### src/rtl/load_use_stall_ctrl_pkg.sv
// Shared pipeline definitions for the stall controller: stall-state encoding and register constants.
package load_use_stall_ctrl_pkg;

    localparam int REG_ADDR_W_DEFAULT = 5;
    localparam logic [REG_ADDR_W_DEFAULT-1:0] REG_ZERO = '0;

    typedef enum logic [1:0] {
        RUN      = 2'd0,
        LU_STALL = 2'd1,
        MEM_WAIT = 2'd2
    } stall_state_e;

endpackage

### src/rtl/load_use_stall_ctrl_lu_hazard_detect.sv
// Combinational load-use comparator: flags ID source operands produced by a load sitting in EX.
module lu_hazard_detect
    import load_use_stall_ctrl_pkg::*;
#(
    parameter int REG_ADDR_W = REG_ADDR_W_DEFAULT
) (
    input  logic [REG_ADDR_W-1:0] id_rs,
    input  logic [REG_ADDR_W-1:0] id_rt,
    input  logic                  id_use_rs,
    input  logic                  id_use_rt,
    input  logic                  ex_mem_read,
    input  logic                  ex_reg_write,
    input  logic [REG_ADDR_W-1:0] ex_rd,
    output logic                  lu_rs,
    output logic                  lu_rt
);

    logic ex_load_src;

    // r0 and non-writing loads never produce a value worth waiting for
    assign ex_load_src = ex_mem_read & ex_reg_write & (ex_rd != REG_ADDR_W'(REG_ZERO));
    assign lu_rs       = ex_load_src & id_use_rs & (id_rs == ex_rd);
    assign lu_rt       = ex_load_src & id_use_rt & (id_rt == ex_rd);

endmodule

### src/rtl/load_use_stall_ctrl.sv
// Load-use / memory-wait stall controller for the 5-stage core.
// Optional stall counter enabled by defining STALL_CNT_EN.
module load_use_stall_ctrl
    import load_use_stall_ctrl_pkg::*;
#(
    parameter int REG_ADDR_W = REG_ADDR_W_DEFAULT,
    parameter int CNT_W      = 32
) (
    input  logic                  clk,
    input  logic                  rst,
    input  logic [REG_ADDR_W-1:0] id_rs,
    input  logic [REG_ADDR_W-1:0] id_rt,
    input  logic                  id_use_rs,
    input  logic                  id_use_rt,
    input  logic                  ex_mem_read,
    input  logic                  ex_reg_write,
    input  logic [REG_ADDR_W-1:0] ex_rd,
    input  logic                  mem_req,
    input  logic                  mem_ready,
    output logic                  pc_hold,
    output logic                  ifid_hold,
    output logic                  idex_flush,
    output logic                  pipe_freeze,
    output logic                  hold_rs,
    output logic                  hold_rt,
    output logic [CNT_W-1:0]      stall_cycles
);

    stall_state_e state_q, state_d;
    logic lu_rs, lu_rt, lu, mem_stall;
    logic pc_hold_c, ifid_hold_c, idex_flush_c, pipe_freeze_c, hold_rs_c, hold_rt_c;

    lu_hazard_detect #(
        .REG_ADDR_W (REG_ADDR_W)
    ) u_lu_hazard_detect (
        .id_rs        (id_rs),
        .id_rt        (id_rt),
        .id_use_rs    (id_use_rs),
        .id_use_rt    (id_use_rt),
        .ex_mem_read  (ex_mem_read),
        .ex_reg_write (ex_reg_write),
        .ex_rd        (ex_rd),
        .lu_rs        (lu_rs),
        .lu_rt        (lu_rt)
    );

    assign lu        = lu_rs | lu_rt;
    assign mem_stall = mem_req & ~mem_ready;

    always_ff @(posedge clk or posedge rst) begin
        if (rst) begin
            state_q <= RUN;
        end else begin
            state_q <= state_d;
        end
    end

    // Memory wait outranks load-use; LU_STALL never re-detects a hazard
    always_comb begin
        state_d       = state_q;
        pc_hold_c     = 1'b0;
        ifid_hold_c   = 1'b0;
        idex_flush_c  = 1'b0;
        pipe_freeze_c = 1'b0;
        hold_rs_c     = 1'b0;
        hold_rt_c     = 1'b0;
        case (state_q)
            RUN: begin
                if (mem_stall) begin
                    pipe_freeze_c = 1'b1;
                    pc_hold_c     = 1'b1;
                    ifid_hold_c   = 1'b1;
                    state_d       = MEM_WAIT;
                end else if (lu) begin
                    pc_hold_c    = 1'b1;
                    ifid_hold_c  = 1'b1;
                    idex_flush_c = 1'b1;
                    hold_rs_c    = lu_rs;
                    hold_rt_c    = lu_rt;
                    state_d      = LU_STALL;
                end
            end
            LU_STALL: begin
                if (mem_stall) begin
                    pipe_freeze_c = 1'b1;
                    pc_hold_c     = 1'b1;
                    ifid_hold_c   = 1'b1;
                    state_d       = MEM_WAIT;
                end else begin
                    state_d = RUN;
                end
            end
            MEM_WAIT: begin
                if (mem_ready) begin
                    state_d = RUN;
                end else begin
                    pipe_freeze_c = 1'b1;
                    pc_hold_c     = 1'b1;
                    ifid_hold_c   = 1'b1;
                end
            end
            default: state_d = RUN;
        endcase
    end

    // Reset overrides everything so no stale replay flag leaks out
    assign pc_hold     = pc_hold_c     & ~rst;
    assign ifid_hold   = ifid_hold_c   & ~rst;
    assign idex_flush  = idex_flush_c  & ~rst;
    assign pipe_freeze = pipe_freeze_c & ~rst;
    assign hold_rs     = hold_rs_c     & ~rst;
    assign hold_rt     = hold_rt_c     & ~rst;

`ifdef STALL_CNT_EN
    logic [CNT_W-1:0] cnt_q, cnt_d;

    always_comb begin
        cnt_d = cnt_q;
        if (pc_hold && (cnt_q != {CNT_W{1'b1}})) begin
            cnt_d = cnt_q + CNT_W'(1);
        end
    end

    always_ff @(posedge clk or posedge rst) begin
        if (rst) begin
            cnt_q <= '0;
        end else begin
            cnt_q <= cnt_d;
        end
    end

    assign stall_cycles = cnt_q;
`else
    assign stall_cycles = '0;
`endif

endmodule

### config.mk
export PLATFORM = ihp-sg13g2
export DESIGN_NAME = load_use_stall_ctrl
export DESIGN_NICKNAME = d
export VERILOG_FILES = /design/src/rtl/load_use_stall_ctrl_pkg.sv /design/src/rtl/load_use_stall_ctrl_lu_hazard_detect.sv /design/src/rtl/load_use_stall_ctrl.sv
export SDC_FILE = /design/constraint.sdc
export NUM_CORES = 1
export LEC_CHECK = 0
export BUFFER_PORTS_ARGS = -buffer_cell sg13g2_buf_4
export CAP_MARGIN = 20
export CELL_PAD_IN_SITES_DETAIL_PLACEMENT = 1
export CELL_PAD_IN_SITES_GLOBAL_PLACEMENT = 1
export CORE_AREA = 18 18 81 84
export CTS_BUF_LIST = sg13g2_buf_8
export CTS_CLUSTER_SIZE = 5
export DETAILED_ROUTE_END_ITERATION = 7
export DIE_AREA = 0 0 99 102
export PLACE_DENSITY_LB_ADDON = 0.1
export SLEW_MARGIN = 10
export SYNTH_ARGS = -nofsm -noshare
export SYNTH_HDL_FRONTEND = slang
export SYNTH_SLANG_ARGS = --single-unit
### constraint.sdc
create_clock -name clk -period 1 [get_ports clk]
set_input_delay 0.05 -clock clk [delete_from_list [all_inputs] [get_ports clk]]
set_output_delay 0.05 -clock clk [all_outputs]
set_load 0.005 [all_outputs]
==> flow_summary.yaml, run 1 <==
cts:
  cts-hold-fix-buffers: 0
  cts_buffers: 3
  cts_tree: "done"
  clk_latency_ns: 0.11
  clockBufferDepth: 2
  cts_root_buffer_type: "sg13g2_buf_8"
  numClockSinks: 2
  ctsHtreeMaxLevel: 1
  clk_pin_slew_worst_paths_ns: 0.02
worst_hold_path:
  hold_path_end: "state_q[1]"
  hp-class: "in -> reg"
  hold_path_startpoint: "mem_ready"
  hold_path_depth: 2
grt:
  global_route_wire_length_before_repair_um: 3470
  antenna_found_initial: 0
  grt_remaining_overflow: 0
  track_usage_pct: 3.33
  vias_in_the_first_global_route: 454
  grt_max_degree: 6
pwr:
  power.density_nw_per_um2: 413
  leakagePower_nw: 171
  power.ir.vdd_worst_mv: 2.19
drt:
  route.vias.total: 373
  routed_wirelength_um: 2420
  wl_metal2_um: 1320
  pre_repair_dr_iteration_count: 2
  metal3WireLength_um: 1090
  drt_iter0_drc: 5
  metal4RoutedLength_um: 0
  drt_drc_violations_left: 0
  detail_route.wl_per_cell_um: 23.5
  detail-route-antenna-nets: 0
  drt-vias-per-instance: 3.62
final_layout:
  number_of_antenna_cells_inserted: 0
  final_cell_count_no_fill: 103
  largest_register_ff_count: 2
  areaGrowthSynthToFinish_pct: 66.2
  finalCoreUtilization_pct: 30.5
  top_register: "state_q"
  num-nets-final: 128
  top_regs: "state_q x2"
  proportion_of_layout_cells_with_a_drive_suffix_above_1_pct: 34.0
worst_setup_path:
  critPathMaxFanout: 3
  crit_path_end_kind: "output port"
  worst_r2r_startpoint: "state_q[1]"
  reg2regPathDepth: 3
  timing_worst_setup_path_type: "reg -> out"
  cpLargestDelayFamily: "simple AND/OR/NAND/NOR gates"
  slowest_stage: "sg13g2_dfrbpq_1"
  crit_chain: "nor3_2, nand4_1, buf_2, nor2_1, buf_4"
  required_ns: 0.95
  worstPathArrival_ns: 0.86
  setup.reg_to_reg.worst_slack_ns: 0.39
  critical_path.max_stage_delay_ns: 0.19
  number_of_buffer_and_inverter_stages_on_the_critical_path: 2
  crit-reg2reg-capture: "state_q[0]"
  critical_path.startpoint_type: "flop"
sta:
  rsz0062_at_grt: "false"
  max_freq_mhz: 1090
  report.final.setup_viol: 0
  final_hold_viol_count: 0
  finalCriticalPeriod_ns: 0.914
  pins_over_their_fanout_limit: 0
  timing.final.max_slew_violations: 0
  maxSlewHeadroom_pct: 94.3
  setup_total_negative_slack_ns: 0
  finalClockSkew_ns: 0.0000718
  max_slew.worst_pin.slew_ns: 0.144
  period_share_pct: 91.4
place:
  gpl.final_weighted_congestion: 0.548
  hpwl_um: 2260
  place_inst: 99
  place.port_buffers: 28
floorplan:
  fp-row-count: 17
  floorplan.io_pins: 61
  core_area_um2: 4010
  initial_core_util_pct: 18.3
  fp.dieW_um: 99
  die_height_um: 102
  die_area_um2: 10100
  tapcell.inserted: 0
run:
  max_cap_viol_count: 0
run_status:
  run_status: "completed"
synthesis:
  avgSynthCellArea_um2: 10.2
  synth_ff_type: "sg13g2_dfrbpq_1"
  post_synth_instance_area_um2: 735
  synth.yosys.warnings: 1
  ys_types: 18
  netlist_instances: 72
  yosysSeqAreaShare_pct: 13.3
  synth_seq_cells: 2
## report_power, final
part,internal [mW],switching [mW],total [mW]
combinational,0.0716,0.0564,0.128
sequential,0.113,0.00181,0.114
clock,0.219,0.0436,0.263
## cells in the final DEF (no fill, tap or decap)
cell             netlist  layout
sg13g2_tielo           1      32
sg13g2_buf_4           0      28
sg13g2_xor2_1          8       8
sg13g2_nand2b_1        4       4
sg13g2_nand2_1         4       4
sg13g2_nor2_1          4       4
sg13g2_buf_8           0       3
sg13g2_nor4_2          2       2
sg13g2_xnor2_1         2       2
sg13g2_and2_1          2       2
sg13g2_nand3_1         2       2
sg13g2_inv_1           2       2
sg13g2_dfrbpq_1        2       2
sg13g2_a22oi_1         1       1
sg13g2_nor4_1          1       1
sg13g2_nor3_2          0       1
sg13g2_a21oi_1         1       1
sg13g2_nand4_1         1       1
sg13g2_o21ai_1         1       1
sg13g2_buf_1          33       1
sg13g2_buf_2           0       1
## what timing repair did
| item | 4_1_cts | 5_1_grt |
|---|---|---|
| gates resized for setup | 0 | 1 |
| endpoints found under the setup margin | 1 | 5 |
| setup buffers | 0 | 1 |
| pin swaps | 1 | 1 |
## cells by family (layout without fill, tap and decap cells)
family | Yosys count | after routing | share of synthesized area [%]
AND/OR/NAND/NOR | 21 | 21 | 27.9
XOR/XNOR | 10 | 10 | 19.8
AO/OA/AOI/OAI | 3 | 3 | 3.95
buffers and inverters | 35 | 35 | 34.1
other | 1 | 32 | 0.988
flip-flops | 2 | 2 | 13.3
## synthesized netlist by cell type, drive strengths merged (2+ instances only)
| cell | number | share of area, % |
|---|---|---|
| inv | 2 | 1.5 |
| nor2 | 4 | 4.0 |
| nor4 | 3 | 7.4 |
| buf | 33 | 33 |
| nand2 | 4 | 4.0 |
| and2 | 2 | 2.5 |
| nand3 | 2 | 2.5 |
| xor2 | 8 | 16 |
| xnor2 | 2 | 4.0 |
| nand2b | 4 | 4.9 |
| dfrbpq | 2 | 13 |
## routing by layer
layer	track usage (%)	vias up	share of wire, %
Metal5	0	-	0
Metal4	0	0	0
Metal3	5.50	0	45
Metal2	8.04	144	55
Metal1	-	229	-
## through the flow
stage	worst slack [ns]	hold WS (ns)	instance area [µm²]	total power, mW
after global placement	0.116	0.201	1130	0.236
after floorplan	0.293	0.111	960	0.192
after global routing	0.00658	0.0842	1220	0.531
final	0.0858	0.0830	1220	0.505
after detailed placement	0.119	0.201	1130	0.237
after CTS	0.000312	0.0802	1200	0.503
## worst max-delay path by stage
stage / startpoint / slack (ns) / endpoint / depth (start not counted)
floorplan: ex_rd[3] / 0.29 / pc_hold / 5
global placement: ex_rd[3] / 0.12 / ifid_hold / 6
detailed placement: ex_rd[3] / 0.12 / ifid_hold / 6
CTS: state_q[1] / 0.0003 / hold_rs / 4
global route: state_q[1] / 0.007 / hold_rs / 5
finish: state_q[1] / 0.09 / hold_rs / 5
## area by class of cell
| class | instances | area, µm² |
|---|---|---|
| multi-input cells | 34 | 386 |
| flip-flops and latches | 2 | 98.0 |
| repair buffers | 30 | 423 |
| tie cells | 32 | 232 |
| clock buffers | 3 | 70.8 |
| fillers | 321 | 2790 |
| inverters | 2 | 10.9 |
(Power assumes the default switching activity.)
==> run 2: changes to the inputs <==
--- a/config.mk
+++ b/config.mk
@@ -5,6 +5,7 @@
 export SDC_FILE = /design/constraint.sdc
 export NUM_CORES = 1
 export LEC_CHECK = 0
+export ABC_AREA = 1
 export BUFFER_PORTS_ARGS = -buffer_cell sg13g2_buf_4
 export CAP_MARGIN = 20
 export CELL_PAD_IN_SITES_DETAIL_PLACEMENT = 1
==> flow_summary.yaml, run 2 <==
worst_setup_path:
  crit_path_end_kind: "output port"
  reg2regPathDepth: 3
  critical_path.startpoint_type: "flop"
  required_ns: 0.95
  critPathMaxFanout: 3
  timing_worst_setup_path_type: "reg -> out"
  worstPathArrival_ns: 0.82
synthesis:
  avgSynthCellArea_um2: 9.18
  synth_area_leader_cell: "sg13g2_buf_1"
  yosysSeqAreaShare_pct: 10.8
  yosys.area_share.xor_xnor_pct: 14.4
  netlist.area_leader.share_pct: 26.3
  synth.cells.most_frequent: "sg13g2_buf_1 (33), sg13g2_nand2_1 (13), sg13g2_inv_1 (8), sg13g2_nor2_1 (8)"
  synthSimpleGateAreaFrac_pct: 35.3
  yosys-mux-area-fraction_pct: 0
  yosys-top-cells-area: "sg13g2_buf_1 (26%), sg13g2_xnor2_1 (11%), sg13g2_dfrbpq_1 (11%)"
  synth.yosys.warnings: 1
  synth_comb_area_leader: "simple AND/OR/NAND/NOR gates"
  synthMostInstantiatedCell: "sg13g2_buf_1"
  netlist_instances: 99
  post_synth_instance_area_um2: 909
  ys_types: 19
  synth_seq_cells: 2
  synth_ff_type: "sg13g2_dfrbpq_1"
  synth-compound-area-share_pct: 6.78
floorplan:
  core_area_um2: 4010
  die_area_um2: 10100
  fp.dieW_um: 99
  initial_core_util_pct: 22.7
  tapcell.inserted: 0
  die_height_um: 102
  fp-row-count: 17
  floorplan.io_pins: 61
worst_hold_path:
  hold_path_depth: 3
  hp-class: "in -> reg"
cts:
  clk_pin_slew_worst_paths_ns: 0.02
  ctsResizeCount: 0
  cts_tree: "done"
  cts-hold-fix-buffers: 0
  clockBufferDepth: 2
  numClockSinks: 2
  cts_buffers: 3
  ctsHtreeMaxLevel: 1
  cts_root_buffer_type: "sg13g2_buf_8"
  clk_latency_ns: 0.12
  post-cts-setup-buffers: 0
sta:
  timing.final.max_slew_violations: 0
  rsz0062_at_grt: "false"
  finalCriticalPeriod_ns: 0.872
  finalClockSkew_ns: 0.000147
  maxSlewHeadroom_pct: 94.7
  period_share_pct: 87.2
  max_slew.worst_pin.slew_ns: 0.132
  pins_over_their_fanout_limit: 0
  final_hold_viol_count: 0
  setup_total_negative_slack_ns: 0
  report.final.setup_viol: 0
  max_freq_mhz: 1150
drt:
  routed_wirelength_um: 2840
  detail_route.wl_per_cell_um: 22.1
  pre_repair_dr_iteration_count: 2
  drt-vias-per-instance: 4.04
  detail-route-antenna-nets: 0
  drt_drc_violations_left: 0
  drt_iter0_drc: 25
  route.vias.total: 517
pwr:
  power.ir.vdd_worst_mv: 2.28
  leakagePower_nw: 159
  total_power_mw: 0.543
  power.density_nw_per_um2: 396
final_layout:
  nFillCells: 332
  largest_register_ff_count: 2
  top_register: "state_q"
  top_regs: "state_q x2"
  areaGrowthSynthToFinish_pct: 50.9
  mostFrequentLayoutCell: "sg13g2_tielo"
  num-nets-final: 153
  number_of_antenna_cells_inserted: 0
  final_cell_mix: "sg13g2_tielo (32), sg13g2_buf_4 (28), sg13g2_nand2_1 (13)"
  proportion_of_layout_cells_with_a_drive_suffix_above_1_pct: 26.6
grt:
  grt_max_degree: 5
  track_usage_pct: 3.91
  antenna_found_initial: 0
  grt_remaining_overflow: 0
  vias_in_the_first_global_route: 624
  global_route_wire_length_before_repair_um: 4230
place:
  gpl.final_weighted_congestion: 0.562
  place.port_buffers: 28
  hpwl_um: 2630
run:
  max_cap_viol_count: 0
run_status:
  run_status: "completed"
run 2: area by class of cell:
class                      instances  area, µm²  share of cell area [%]
multi-input combinational         54        513                    37.4
timing repair buffer              28        406                    29.6
tie                               32        232                    16.9
sequential                         2       98.0                    7.14
clock buffer                       3       70.8                    5.16
inverter                           9       50.8                    3.70
run 2: worst max-delay path: stages, from the launching register on:
cell and delay [ns]:
sg13g2_dfrbpq_1 0.17, sg13g2_inv_1 0.06, sg13g2_nand3_1 0.12, sg13g2_a21oi_1 0.13
sg13g2_nand2_1 0.07, sg13g2_nand2_1 0.06, sg13g2_buf_4 0.10
run 2: routing by layer:
metal / wire length [µm] / share of wire [%] / GRT usage (%)
Metal5: 0 / 0 / 0
Metal4: 0 / 0 / 0
Metal3: 1280 / 45 / 6.09
Metal2: 1560 / 55 / 9.92
run 2: through the flow:
stage               worst slack (ns)  instance area [µm²]  util (%)  hold WS, ns  std cells
finish                         0.128                 1370      34.2        0.139        128
detailed placement             0.162                 1300      32.4        0.262        125
floorplan                      0.338                 1130         -        0.131        130
global route                  0.0236                 1370      34.2        0.154        128
global placement               0.165                 1300      32.4        0.266        125
CTS                            0.111                 1370      34.2        0.141        128
run 2: path summary, 6_finish.rpt:
path                                  from  slack, ns          to
worst max-delay path            state_q[0]       0.13   ifid_hold
worst min register to register  state_q[1]       0.35  state_q[1]
worst min-delay path               mem_req       0.14  state_q[1]
max in group asynchronous              rst       0.81  state_q[0]
min in group asynchronous              rst       0.17  state_q[1]
worst max register to register  state_q[1]       0.47  state_q[0]
run 2: where the power goes:
part           switching [mW]  internal [mW]  total, mW
combinational          0.0753         0.0833      0.159
clock                  0.0456          0.219      0.265
sequential            0.00297          0.117      0.120
total                   0.124          0.419      0.543
run 2: cells by family (layout without fill, tap and decap cells):
| group | Yosys count | count (layout) |
|---|---|---|
| other | 1 | 32 |
| and+or+nand+nor | 39 | 39 |
| DFF | 2 | 2 |
| AOI/OAI and AO/OA | 6 | 6 |
| buffers and inverters | 42 | 40 |
| xor gates and xnor gates | 9 | 9 |
